$ cat config.mk
export PLATFORM = ihp-sg13g2
export DESIGN_NAME = fetch_unit
export DESIGN_NICKNAME = d
export VERILOG_FILES = /design/src/rtl/fetch_unit_pkg.sv /design/src/rtl/fetch_unit_next_pc_calc.sv /design/src/rtl/fetch_unit.sv
export SDC_FILE = /design/constraint.sdc
export NUM_CORES = 1
export LEC_CHECK = 0
export BUFFER_PORTS_ARGS = -buffer_cell sg13g2_buf_4
export CAP_MARGIN = 20
export CELL_PAD_IN_SITES_DETAIL_PLACEMENT = 1
export CELL_PAD_IN_SITES_GLOBAL_PLACEMENT = 1
export CORE_MARGIN = 20
export CORE_UTILIZATION = 44
export CTS_CLUSTER_SIZE = 4
export DETAILED_ROUTE_END_ITERATION = 8
export GPL_ROUTABILITY_DRIVEN = 1
export PLACE_DENSITY = 0.87
export REMOVE_ABC_BUFFERS = 1
export SLEW_MARGIN = 20
export SYNTH_ARGS = -nofsm -noshare
export SYNTH_HDL_FRONTEND = slang
export SYNTH_HIERARCHICAL = 1
export SYNTH_SLANG_ARGS = --single-unit
$ cat constraint.sdc
create_clock -name clk -period 3.9 [get_ports clk]
set_input_delay 0.39 -clock clk [delete_from_list [all_inputs] [get_ports clk]]
set_output_delay 0.39 -clock clk [all_outputs]
set_load 0.02 [all_outputs]
$ cat src/rtl/fetch_unit_pkg.sv
// Shared opcode/width definitions for the fetch stage and its next-PC helper.
package fetch_unit_pkg;

    localparam int unsigned W_CPU    = 32;
    localparam int unsigned W_IMM    = 16;
    localparam int unsigned W_JADDR  = 26;
    localparam int unsigned W_PC_SRC = 2;

    // Next-PC source selected by decode.
    typedef enum logic [W_PC_SRC-1:0] {
        PC_SRC_NEXT = 2'd0,
        PC_SRC_BRCH = 2'd1,
        PC_SRC_JUMP = 2'd2,
        PC_SRC_REGF = 2'd3
    } pc_src_e;

    // Fetch FSM states.
    typedef enum logic [1:0] {
        FS_BOOT   = 2'd0,
        FS_REQ    = 2'd1,
        FS_VALID  = 2'd2,
        FS_HALTED = 2'd3
    } fetch_state_e;

    // Sign-extended, word-scaled branch offset.
    function automatic logic [W_CPU-1:0] branch_offset(input logic [W_IMM-1:0] imm);
        return {{(W_CPU - W_IMM - 2){imm[W_IMM-1]}}, imm, 2'b00};
    endfunction

endpackage

$ cat src/rtl/fetch_unit_next_pc_calc.sv
// Combinational next-PC selection for the fetch stage.
module next_pc_calc
    import fetch_unit_pkg::*;
(
    input  logic [W_CPU-1:0]   pc_plus4,
    input  pc_src_e            pc_src,
    input  logic               check_zero,
    input  logic               alu_zero,
    input  logic [W_IMM-1:0]   imm,
    input  logic [W_JADDR-1:0] addr,
    input  logic [W_CPU-1:0]   reg_data,
    output logic [W_CPU-1:0]   next_pc,
    output logic               misalign_hit
);

    logic taken;

    // Select the retire target; all adds wrap at W_CPU bits.
    always_comb begin
        next_pc      = pc_plus4;
        misalign_hit = 1'b0;
        taken        = check_zero ? alu_zero : ~alu_zero;
        case (pc_src)
            PC_SRC_NEXT: next_pc = pc_plus4;
            PC_SRC_BRCH: next_pc = taken ? (pc_plus4 + branch_offset(imm)) : pc_plus4;
            PC_SRC_JUMP: next_pc = {pc_plus4[W_CPU-1:W_CPU-4], addr, 2'b00};
            PC_SRC_REGF: begin
                next_pc      = {reg_data[W_CPU-1:2], 2'b00};
                misalign_hit = (reg_data[1:0] != 2'b00);
            end
            default:     next_pc = pc_plus4;
        endcase
    end

endmodule

$ cat src/rtl/fetch_unit.sv
// Instruction fetch stage: PC register, req/ack fetch FSM and instruction latch.
module fetch_unit
    import fetch_unit_pkg::*;
#(
    parameter logic [W_CPU-1:0] RESET_PC = 32'h0000_0000
) (
    input  logic                clk,
    input  logic                rst_n,
    output logic                imem_req,
    output logic [W_CPU-1:0]    imem_addr,
    input  logic                imem_ack,
    input  logic [W_CPU-1:0]    imem_rdata,
    output logic [W_CPU-1:0]    inst,
    output logic                inst_valid,
    input  logic                inst_ready,
    output logic [W_CPU-1:0]    pc,
    output logic [W_CPU-1:0]    pc_plus4,
    input  logic [W_PC_SRC-1:0] pc_src,
    input  logic                check_zero,
    input  logic                alu_zero,
    input  logic [W_IMM-1:0]    imm,
    input  logic [W_JADDR-1:0]  addr,
    input  logic [W_CPU-1:0]    reg_data,
    input  logic                halt,
    output logic                misalign
);

    fetch_state_e     state_q,      state_d;
    logic [W_CPU-1:0] pc_q,         pc_d;
    logic [W_CPU-1:0] pc_plus4_q,   pc_plus4_d;
    logic [W_CPU-1:0] inst_q,       inst_d;
    logic             inst_valid_q, inst_valid_d;
    logic             imem_req_q,   imem_req_d;
    logic             misalign_q,   misalign_d;

    logic [W_CPU-1:0] next_pc;
    logic             misalign_hit;

    next_pc_calc u_next_pc_calc (
        .pc_plus4     (pc_plus4_q),
        .pc_src       (pc_src_e'(pc_src)),
        .check_zero   (check_zero),
        .alu_zero     (alu_zero),
        .imm          (imm),
        .addr         (addr),
        .reg_data     (reg_data),
        .next_pc      (next_pc),
        .misalign_hit (misalign_hit)
    );

    // Next-state and next-output logic; imem_req is registered so it tracks the REQ state exactly.
    always_comb begin
        state_d      = state_q;
        pc_d         = pc_q;
        pc_plus4_d   = pc_plus4_q;
        inst_d       = inst_q;
        inst_valid_d = inst_valid_q;
        imem_req_d   = imem_req_q;
        misalign_d   = misalign_q;
        case (state_q)
            FS_BOOT: begin
                state_d    = FS_REQ;
                imem_req_d = 1'b1;
            end
            FS_REQ: begin
                if (imem_ack) begin
                    inst_d       = imem_rdata;
                    inst_valid_d = 1'b1;
                    imem_req_d   = 1'b0;
                    state_d      = FS_VALID;
                end
            end
            FS_VALID: begin
                if (inst_ready) begin
                    pc_d         = next_pc;
                    pc_plus4_d   = next_pc + W_CPU'(4);
                    inst_valid_d = 1'b0;
                    if (misalign_hit) begin
                        misalign_d = 1'b1;
                    end
                    if (halt) begin
                        state_d = FS_HALTED;
                    end else begin
                        state_d    = FS_REQ;
                        imem_req_d = 1'b1;
                    end
                end
            end
            FS_HALTED: begin
                imem_req_d = 1'b0;
            end
            default: begin
                state_d    = FS_BOOT;
                imem_req_d = 1'b0;
            end
        endcase
    end

    // State and output registers with asynchronous reset.
    always_ff @(posedge clk or negedge rst_n) begin
        if (!rst_n) begin
            state_q      <= FS_BOOT;
            pc_q         <= RESET_PC;
            pc_plus4_q   <= RESET_PC + W_CPU'(4);
            inst_q       <= '0;
            inst_valid_q <= 1'b0;
            imem_req_q   <= 1'b0;
            misalign_q   <= 1'b0;
        end else begin
            state_q      <= state_d;
            pc_q         <= pc_d;
            pc_plus4_q   <= pc_plus4_d;
            inst_q       <= inst_d;
            inst_valid_q <= inst_valid_d;
            imem_req_q   <= imem_req_d;
            misalign_q   <= misalign_d;
        end
    end

    assign imem_req   = imem_req_q;
    assign imem_addr  = pc_q;
    assign inst       = inst_q;
    assign inst_valid = inst_valid_q;
    assign pc         = pc_q;
    assign pc_plus4   = pc_plus4_q;
    assign misalign   = misalign_q;

endmodule

==> results of run 1 <==
sequential cells by signal, indices dropped and copies added, names as in the netlist:
name and flops:
imem_addr 32, inst 32, pc_plus4 30, state_q 2
imem_req 1, inst_valid 1, misalign 1
power by group:
part	total [mW]	switching, mW	internal [mW]
clock network	0.959	0.334	0.625
registers	1.97	0.215	1.75
logic	1.52	0.795	0.724
cells in the final DEF, fill, tap and decap left out, types with 2 or more instances in the layout:
cell      instances
nand2b_1         15
a22oi_1          23
or3_1            12
nand4_1          18
a21o_1           24
o21ai_1          67
buf_4           245
a221oi_1          4
buf_16           16
a21oi_1          47
or2_1            12
nor4_1           14
nor2b_1          11
dfrbpq_1         99
xor2_1           12
mux2_1           72
nand2_1          63
and4_1            9
nor4_2            2
nor3_1           33
nor3_2            2
nand3_1          53
and3_1            5
nand3b_1          9
or4_1            13
buf_1            75
and2_1           25
xnor2_1          26
inv_1            61
nor2_1           74
cell type report:
type	count	area, um2	share of cell area, %
clock inverter	13	70.8	0.415
timing repair buffer	321	4110	24.1
clock buffer	17	749	4.40
sequential	99	4850	28.5
multi-input combinational	648	6990	41.0
inverter	48	261	1.53
worst register-to-register path: cells and delay by family (launching register included):
| family | cells | stage delay [ps] |
|---|---|---|
| AOI/OAI and AO/OA | 4 | 630 |
| xor gates and xnor gates | 1 | 110 |
| buffers and inverters | 2 | 390 |
| DFF | 1 | 260 |
| and+or+nand+nor | 8 | 1630 |
metal layers:
| layer | part of all wire [%] | vias up |
|---|---|---|
| Metal1 | - | 3647 |
| Metal2 | 52 | 3553 |
| Metal3 | 45 | 187 |
| Metal4 | 3.2 | 2 |
| Metal5 | 0.0074 | - |
how the worst max path moves through the flow:
| stage | startpoint | end | slack [ps] |
|---|---|---|---|
| 2_1_floorplan | inst_ready | pc_plus4[29] | 660 |
| 3_3_place_gp | imm[1] | pc_plus4[31] | 820 |
| 3_5_place_dp | imm[1] | pc_plus4[30] | 690 |
| 4_1_cts | pc_plus4[3] | pc_plus4[30] | 820 |
| 5_1_grt | pc_plus4[3] | pc_plus4[27] | 480 |
| 6_report | pc_plus4[3] | pc_plus4[30] | 770 |
logic make-up (layout without fill, tap and decap cells):
kind of cell	after synthesis	after routing	synth area share, %
AOI/OAI and AO/OA	165	165	12.8
xor gates and xnor gates	38	38	4.28
buffers and inverters	145	399	8.10
DFF	99	99	37.6
muxes	73	73	10.4
and+or+nand+nor	372	372	26.8
per-stage QoR:
stage          hold WS, ps  util [%]
6_report               272      59.9
5_1_grt                244      59.9
4_1_cts                256      59.9
3_5_place_dp           288      57.0
3_3_place_gp           276      57.0
2_1_floorplan          303         -
==> flow_metrics.tcl, run 1 <==
set metrics [dict create \
    drt_pass1_iterations 4 \
    routabilityCongestion 0.628 \
    finalWorstSetupSlack_ps 767 \
    grt-busiest-layer "Metal2" \
    netlist_top_cells_count "dfrbpq_1 (99), buf_1 (87), nor2_1 (74), mux2_1 (72), o21ai_1 (67)" \
    cellPowerDensity_nw_per_um2 261 \
    core.rowCount 44 \
    yosys.cell_types.count 34 \
    endpoint_kind "flop" \
    hold_path_end "state_q[0]" \
    ant_nets 0 \
    netlist.area_leader.share_pct 37.6 \
    critPathMaxFanout 8 \
    drive_above_1_share_pct 23.5 \
    first_pass_grt_wire_length_um 60300 \
    synth.ff_latch_count 99 \
    final_total_power_mw 4.45 \
    worstHoldStart "inst_ready" \
    post_synth.cell_area_avg_um2 14.4 \
    finalSetupTns_ps 0 \
    cts_root_cell "buf_8" \
    syn_inst 892 \
    tritoncts_num_sinks 99 \
    dr.first_iter.drc_count 456 \
    core_box_area_um2 28400 \
    finish.instance_area_um2 17000 \
    metal2_length_um 21000 \
    max-cap-violations 0 \
    power.static_leakage_nw 729 \
    cts_resized 0 \
    grt_start_max_net_pins 17 \
    grt-ovfl-total 0 \
    cts.htree.levels 4 \
    critical_path_arrival_ps 3310 \
    hold_class "in2reg" \
    vdd_drop_max_uv 7920 \
    timing.critical_path.slowest_stage_cell "or4_1" \
    worst_setup_path_start_kind "flop" \
    critical_path_required_time_ps 4080 \
    worst_pin_slew_ps 547 \
    setup.reg_to_reg.worst_slack_ps 770 \
    synth.yosys.seq_area_share_pct 37.6 \
    synth.most_common_cell "dfrbpq_1" \
    post_cts_hold_buffer_count 0 \
    wl_per_cell_um 35.3 \
    metal4_usage_pct 0.397 \
    metal3_wirelength_um 18100 \
    fanout_violations 1 \
    drv_slew 0 \
    r2r.worst_path.cells 15 \
    finish.net_count 1250 \
    hold_violations 0 \
    placedInstanceArea_um2 16200 \
    flow.area_growth_from_synthesis_pct 32.2 \
    numCtsBuffers 17 \
    min_path_cells 3 \
    initial_core_util_pct 45.3 \
    syn-cell-area_um2 12900 \
    metal3_usage_pct 18.8 \
    drc_violations_left 0 \
    grt_setup_unrepaired "false" \
    clockBufferDepth 2 \
    insertion_delay_to_the_later_sink_of_the_worst_skew_pair_ps 300 \
    yosysWarnings 4 \
    clock.fmax_ghz 0.319 \
    synth_top_area_cell "dfrbpq_1" \
    buffer_ports.inserted 245 \
    top_post_synthesis_cells_by_area "dfrbpq_1 (38%), mux2_1 (10%), buf_1 (4.9%)" \
    first_global_vias 7802 \
    setup_violations 0 \
    tritoncts_clock_tree "done" \
    viasPerCell 6.45 \
    wl_metal4_um 1280 \
    floorplan.die_area_um2 44600 \
    run_status "finished with violations" \
    global_routing_usage_on_metal2_pct 30.0 \
    critical_path.most_common_cell "or4_1" \
    final_min_period_over_clock_period_pct 80.3 \
    total_routed_wirelength_um 40400 \
    slew_headroom_pct 78.2 \
    fillCellCount 1911 \
    die-height_um 211 \
    violations_in_the_final_reports "fanout limit" \
    timing.critical_path.cells "a22oi_1 > or3_1 > and3_2 > or4_1 > a22oi_1 > buf_1 > or4_1 > a21oi_1 > xnor2_1 > a21oi_1 > nand4_1 > or4_1 > buf_1 > nor4_2 > nand3b_1" \
    cpLargestDelayFamily "simple AND/OR/NAND/NOR gates" \
    chip_width_um 211 \
    worst_path_largest_cell_delay_ps 350 \
    crit-reg2reg-launch "pc_plus4[3]" \
    cp.depth 15 \
    timing.rr.end "pc_plus4[30]" \
    vias_after_detailed_routing 7389 \
    layoutNonFillerInstCount 1146 \
    synth_flop_cell "dfrbpq_1" \
    cts.reportedPaths.clkPinSlew_ps 30 \
    preCtsSetupSlack_ps 688 \
    globalRouteTotalUtil_pct 12.0 \
    layout_min_cycle_time_ps 3130 \
    insertedDiodeCount 0 \
    worst_clock_skew_ps 12.0 \
    post-cts-setup-buffers 0 \
    placed_cells 1116 \
    initial_antenna_violation_count 0 \
    worst-setup-path-type "reg2reg" \
    io_pins 246 \
    worst-path-buf-inv 2 \
    floorplan.tapcells 0 \
    hpwl_um 32500 \
]
(Power assumes the default switching activity.)
==> inputs of run 2 (changes only) <==
--- a/config.mk
+++ b/config.mk
@@ -5,16 +5,17 @@
 export SDC_FILE = /design/constraint.sdc
 export NUM_CORES = 1
 export LEC_CHECK = 0
+export ABC_AREA = 1
 export BUFFER_PORTS_ARGS = -buffer_cell sg13g2_buf_4
 export CAP_MARGIN = 20
 export CELL_PAD_IN_SITES_DETAIL_PLACEMENT = 1
 export CELL_PAD_IN_SITES_GLOBAL_PLACEMENT = 1
 export CORE_MARGIN = 20
-export CORE_UTILIZATION = 44
+export CORE_UTILIZATION = 35
 export CTS_CLUSTER_SIZE = 4
 export DETAILED_ROUTE_END_ITERATION = 8
 export GPL_ROUTABILITY_DRIVEN = 1
-export PLACE_DENSITY = 0.87
+export PLACE_DENSITY = 0.76
 export REMOVE_ABC_BUFFERS = 1
 export SLEW_MARGIN = 20
 export SYNTH_ARGS = -nofsm -noshare
==> constraint.sdc (replaced) <==
create_clock -name clk -period 2.55 [get_ports clk]
set_input_delay 0.255 -clock clk [delete_from_list [all_inputs] [get_ports clk]]
set_output_delay 0.255 -clock clk [all_outputs]
set_load 0.02 [all_outputs]
==> flow_metrics.tcl, run 2 <==
set metrics [dict create \
    timing.rr.end "pc_plus4[31]" \
    numCtsBuffers 17 \
    run_status "finished with violations" \
    hold_path_end "state_q[0]" \
    synth.ff_latch_count 99 \
    routabilityCongestion 0.566 \
    core_box_area_um2 33700 \
    floorplan.die_area_um2 51100 \
    first_global_vias 8365 \
    synth_flop_cell "dfrbpq_1" \
    worst_setup_path_start_kind "flop" \
    cts_root_cell "buf_8" \
    drc_violations_left 0 \
    finalWorstSetupSlack_ps -663 \
    synth.most_common_cell "nand2_1" \
    io_pins 246 \
    initial_antenna_violation_count 0 \
    layoutNonFillerInstCount 1391 \
    hpwl_um 31900 \
    insertedDiodeCount 0 \
    syn_inst 919 \
    finalCoreUtilization_pct 53.8 \
    buffer_ports.inserted 245 \
    drv_slew 0 \
    endpoint_kind "flop" \
    synth-simple-area-share_pct 29.6 \
    critical_path_arrival_ps 3390 \
    grt_setup_unrepaired "true" \
    vdd_drop_max_uv 6260 \
    viasPerCell 5.51 \
    insertion_delay_to_the_later_sink_of_the_worst_skew_pair_ps 300 \
    tritoncts_num_sinks 99 \
    critical_path.most_common_cell "nand2_2" \
    r2r.worst_path.cells 32 \
    final_min_period_over_clock_period_pct 126 \
    placed_cells 1298 \
    post_synth.cell_area_avg_um2 13.2 \
    critical_path_required_time_ps 2720 \
    max-cap-violations 0 \
    total_routed_wirelength_um 40000 \
    netlist_top_cells_count "nand2_1 (187), inv_1 (112), dfrbpq_1 (99), o21ai_1 (87), nand3_1 (70)" \
    worst-path-buf-inv 6 \
    drt_pass1_iterations 4 \
    worst_path_largest_cell_delay_ps 200 \
    drive_above_1_share_pct 27.8 \
    finish.net_count 1495 \
    critPathMaxFanout 5 \
    worst_clock_skew_ps 8.10 \
    crit-reg2reg-launch "pc_plus4[2]" \
    metal2_length_um 22300 \
    yosys.cell_types.count 33 \
    power.static_leakage_nw 958 \
    layout_common_cells "buf_4 (245), buf_1 (228), nand2_1 (174)" \
    min_path_cells 2 \
    timing.critical_path.slowest_stage_cell "nand4_1" \
    worst_pin_slew_ps 321 \
    largest_family_of_logic_cells_by_synthesized_area "simple AND/OR/NAND/NOR gates" \
    netlist.area_leader.share_pct 40.0 \
    setup_violations 25 \
    flow.area_growth_from_synthesis_pct 49.6 \
    setup.reg_to_reg.worst_slack_ps -660 \
    syn-cell-area_um2 12100 \
    violations_in_the_final_reports "fanout limit, setup timing" \
    initial_core_util_pct 36.0 \
    first_pass_grt_wire_length_um 60300 \
    hold_slack_ps 130 \
    worstHoldStart "imem_ack" \
    grt-ovfl-total 0 \
    die-height_um 226 \
    chip_width_um 226 \
    globalRouteTotalUtil_pct 10.3 \
    yosysWarnings 4 \
    top_post_synthesis_cells_by_area "dfrbpq_1 (40%), nand2_1 (11%), o21ai_1 (6.5%)" \
    synth.yosys.seq_area_share_pct 40.0 \
    layout_min_cycle_time_ps 3210 \
    synth_xor_area_share_pct 2.87 \
    post_cts_hold_buffer_count 0 \
    cellPowerDensity_nw_per_um2 221 \
    ant_nets 0 \
    cts.reportedPaths.clkPinSlew_ps 30 \
    fanout_violations 1 \
    wl_metal4_um 693 \
    hold_class "in2reg" \
    slew_headroom_pct 87.2 \
    mostFrequentLayoutCell "buf_4" \
    clock.fmax_ghz 0.311 \
    grt_start_max_net_pins 17 \
    vias_after_detailed_routing 7668 \
    synth_compound_gate_area_share_pct 12.1 \
    post_synth_mux_area_share_pct 5.70 \
    clockBufferDepth 2 \
    hold_violations 0 \
    floorplan.tapcells 0 \
    dr.first_iter.drc_count 369 \
    wl_per_cell_um 28.8 \
    synth_top_area_cell "dfrbpq_1" \
    worst-setup-path-type "reg2reg" \
    metal3_wirelength_um 17000 \
    tritoncts_clock_tree "done" \
    cpLargestDelayFamily "simple AND/OR/NAND/NOR gates" \
    core.rowCount 48 \
    cts.htree.levels 4 \
    preCtsSetupSlack_ps -712 \
]
==> run 2: cell types whose count changed in the layout (fill, tap and decap cells not counted), moves of 17 or more <==
cell     previous run  this run
a21o_1             24         6
and2_1             25         4
buf_1              75       228
buf_2               1        33
inv_1              61       118
mux2_1             72        37
nand2_1            63       174
nand2_2             0        47
nand3_1            53        70
nor2_1             74        33
nor3_1             33         4
o21ai_1            67        87
==> run 2: metal layers <==
metal | global-route usage, % | part of all wire [%]
Metal4 | 0.0515 | 1.7
Metal5 | 0 | 0
Metal3 | 15.8 | 43
Metal2 | 26.8 | 56
==> run 2: metrics by stage <==
stage | total power [mW] | cell area (um2) | setup TNS, ps
after CTS | 4.03 | 18200 | -6500
final | 4.01 | 18100 | -7610
after detailed placement | 2.51 | 16600 | -8300
after global routing | 4.15 | 18100 | -14430
after global placement | 2.50 | 16600 | -5830
after floorplan | 2.26 | 11600 | -12340
==> run 2: logic make-up after synthesis <==
group / count (synthesis)
flops: 99
compound gates: 156
xor+xnor: 24
simple gates: 420
mux: 38
buf+inv: 182
==> run 2: worst max-delay path by stage <==
stage               slack (ps)  cells past startpoint        start      endpoint
floorplan                 -850                     18     alu_zero  pc_plus4[27]
global placement          -560                     31       imm[0]  pc_plus4[31]
detailed placement        -710                     31       imm[0]  pc_plus4[31]
CTS                       -530                     32  pc_plus4[2]  pc_plus4[30]
global route              -920                     34  pc_plus4[2]  pc_plus4[30]
finish                    -660                     32  pc_plus4[2]  pc_plus4[31]
==> run 2: area by class of cell <==
cell class | instances | area, um2
clock buffers | 17 | 749
clock inverters | 13 | 70.8
fillers | 2458 | 15600
inverters | 114 | 640
multi-input cells | 638 | 6220
flip-flops and latches | 99 | 4860
repair buffers | 510 | 5600
==> run 2: where the power goes <==
part / switching (mW) / internal, mW / total, mW
clock: 0.521 / 0.955 / 1.48
combinational: 0.254 / 0.226 / 0.480
sequential: 0 / 2.06 / 2.06
==> run 2: what timing repair did <==
item	CTS	global route
setup buffers	97	38
pin swaps	18	51
endpoints found under the setup margin	23	41
gates resized for setup	35	39
==> inputs of run 3 (changes only) <==
--- a/config.mk
+++ b/config.mk
@@ -17,8 +17,10 @@
 export GPL_ROUTABILITY_DRIVEN = 1
 export PLACE_DENSITY = 0.76
 export REMOVE_ABC_BUFFERS = 1
+export SKIP_LAST_GASP = 1
 export SLEW_MARGIN = 20
 export SYNTH_ARGS = -nofsm -noshare
 export SYNTH_HDL_FRONTEND = slang
 export SYNTH_HIERARCHICAL = 1
 export SYNTH_SLANG_ARGS = --single-unit
+export TNS_END_PERCENT = 100
==> flow_metrics.tcl, run 3 (synthesized netlist as in run 2, its figures left out) <==
set metrics [dict create \
    hold_class "in2reg" \
    numCtsBuffers 17 \
    r2r.worst_path.cells 34 \
    insertion_delay_to_the_later_sink_of_the_worst_skew_pair_ps 300 \
    total_routed_wirelength_um 40000 \
    hpwl_um 31900 \
    core.rowCount 48 \
    metal2_length_um 22300 \
    wl_per_cell_um 28.6 \
    critPathMaxFanout 5 \
    finish.instance_area_um2 18200 \
    clock.fmax_ghz 0.308 \
    worstHoldStart "imem_ack" \
    fanout_violations 1 \
    routabilityCongestion 0.566 \
    critical_path_arrival_ps 3430 \
    drive_above_1_share_pct 27.1 \
    vias_after_detailed_routing 7744 \
    tritoncts_num_sinks 99 \
    cellPowerDensity_nw_per_um2 221 \
    run_status "finished with violations" \
    drt_pass1_iterations 6 \
    globalRouteTotalUtil_pct 10.4 \
    violations_in_the_final_reports "fanout limit, setup timing" \
    crit-reg2reg-launch "pc_plus4[2]" \
    chip_width_um 226 \
    critical_path_required_time_ps 2720 \
    hold_slack_ps 130 \
    die-height_um 226 \
    endpoint_kind "flop" \
    grt-ovfl-total 0 \
    cts.reportedPaths.clkPinSlew_ps 30 \
    worst_path_largest_cell_delay_ps 210 \
    drv_slew 0 \
    layout_common_cells "buf_4 (246), buf_1 (235), nand2_1 (178)" \
    insertedDiodeCount 0 \
    cts.htree.levels 4 \
    flow.area_growth_from_synthesis_pct 50.0 \
    first_global_vias 8381 \
    layout_min_cycle_time_ps 3250 \
    wl_metal4_um 677 \
    min_path_cells 2 \
    buffer_ports.inserted 245 \
    timing.rr.end "pc_plus4[31]" \
    finalWorstSetupSlack_ps -702 \
    ant_nets 0 \
    finish.net_count 1502 \
    worst-setup-path-type "reg2reg" \
    worst_clock_skew_ps 7.71 \
    initial_antenna_violation_count 0 \
    timing.critical_path.slowest_stage_cell "nand4_1" \
    placedInstanceArea_um2 16600 \
    viasPerCell 5.54 \
    tritoncts_clock_tree "done" \
    slew_headroom_pct 87.2 \
    final_total_power_mw 4.02 \
    core_box_area_um2 33700 \
    io_pins 246 \
    max-cap-violations 0 \
    drc_violations_left 0 \
    setup.reg_to_reg.worst_slack_ps -700 \
    dr.first_iter.drc_count 354 \
    setup_violations 27 \
    grt_setup_unrepaired "true" \
    cts_root_cell "buf_8" \
    power.static_leakage_nw 953 \
    post_cts_hold_buffer_count 0 \
    floorplan.die_area_um2 51100 \
    fillCellCount 2461 \
    critical_path.startpoint "pc_plus4[2]" \
    grt_start_max_net_pins 17 \
    hold_violations 0 \
    worst_setup_path_start_kind "flop" \
    mostFrequentLayoutCell "buf_4" \
    metal3_wirelength_um 17000 \
    final_min_period_over_clock_period_pct 128 \
    vdd_drop_max_uv 6280 \
    worst_pin_slew_ps 321 \
    floorplan.tapcells 0 \
    first_pass_grt_wire_length_um 60400 \
    initial_core_util_pct 36.0 \
    clockBufferDepth 2 \
    hold_path_end "state_q[0]" \
]
## run 3: cell count changes in the layout (fill, tap and decap cells not counted), sizes merged
cell  previous run  this run
buf            527       534
## run 3: area by class of cell
cell class	count	area, um2	area share [%]
multi-input cells	638	6200	34.1
clock buffers	17	749	4.12
flip-flops and latches	99	4860	26.7
inverters	114	631	3.47
clock inverters	13	70.8	0.389
repair buffers	517	5680	31.2
## run 3: stage by stage
step                worst slack [ps]  TNS, ps  util (%)  std cells
CTS                             -535    -6720      53.8       1410
global placement                -559    -5830      49.3       1298
floorplan                       -850   -12340         -        851
detailed placement              -712    -8300      49.3       1298
global route                    -982   -17470      54.0       1398
finish                          -702    -9300      54.0       1398
## run 3: power breakdown
part	internal [mW]	switching (mW)
registers	2.06	0
clock network	0.955	0.522
logic	0.228	0.254
## run 3: worst max path at each step
stage                    to  slack [ps]  cells past startpoint
3_5_place_dp   pc_plus4[31]        -710                     31
4_1_cts        pc_plus4[31]        -530                     32
6_report       pc_plus4[31]        -700                     34
5_1_grt        pc_plus4[30]        -980                     34
2_1_floorplan  pc_plus4[27]        -850                     18
3_3_place_gp   pc_plus4[31]        -560                     31
## run 3: layer usage
metal	track usage [%]	vias to the layer above	share of wire, %
Metal1	-	4006	-
Metal2	26.8	3610	56
Metal3	15.8	128	42
Metal4	0	0	1.7
Metal5	0	-	0
## run 3: critical path, delay by kind of cell, from the launching register on
family | cells | cell delay [ps]
AOI/OAI and AO/OA | 3 | 230
buffers and inverters | 5 | 360
DFF | 1 | 180
and+or+nand+nor | 26 | 2380
## run 3: repair_timing
action / in CTS / in global routing
pin swaps: 16 / 46
endpoints found under the setup margin: 23 / 41
gates resized for setup: 25 / 37
gates cloned: 0 / 0
setup buffers: 97 / 46
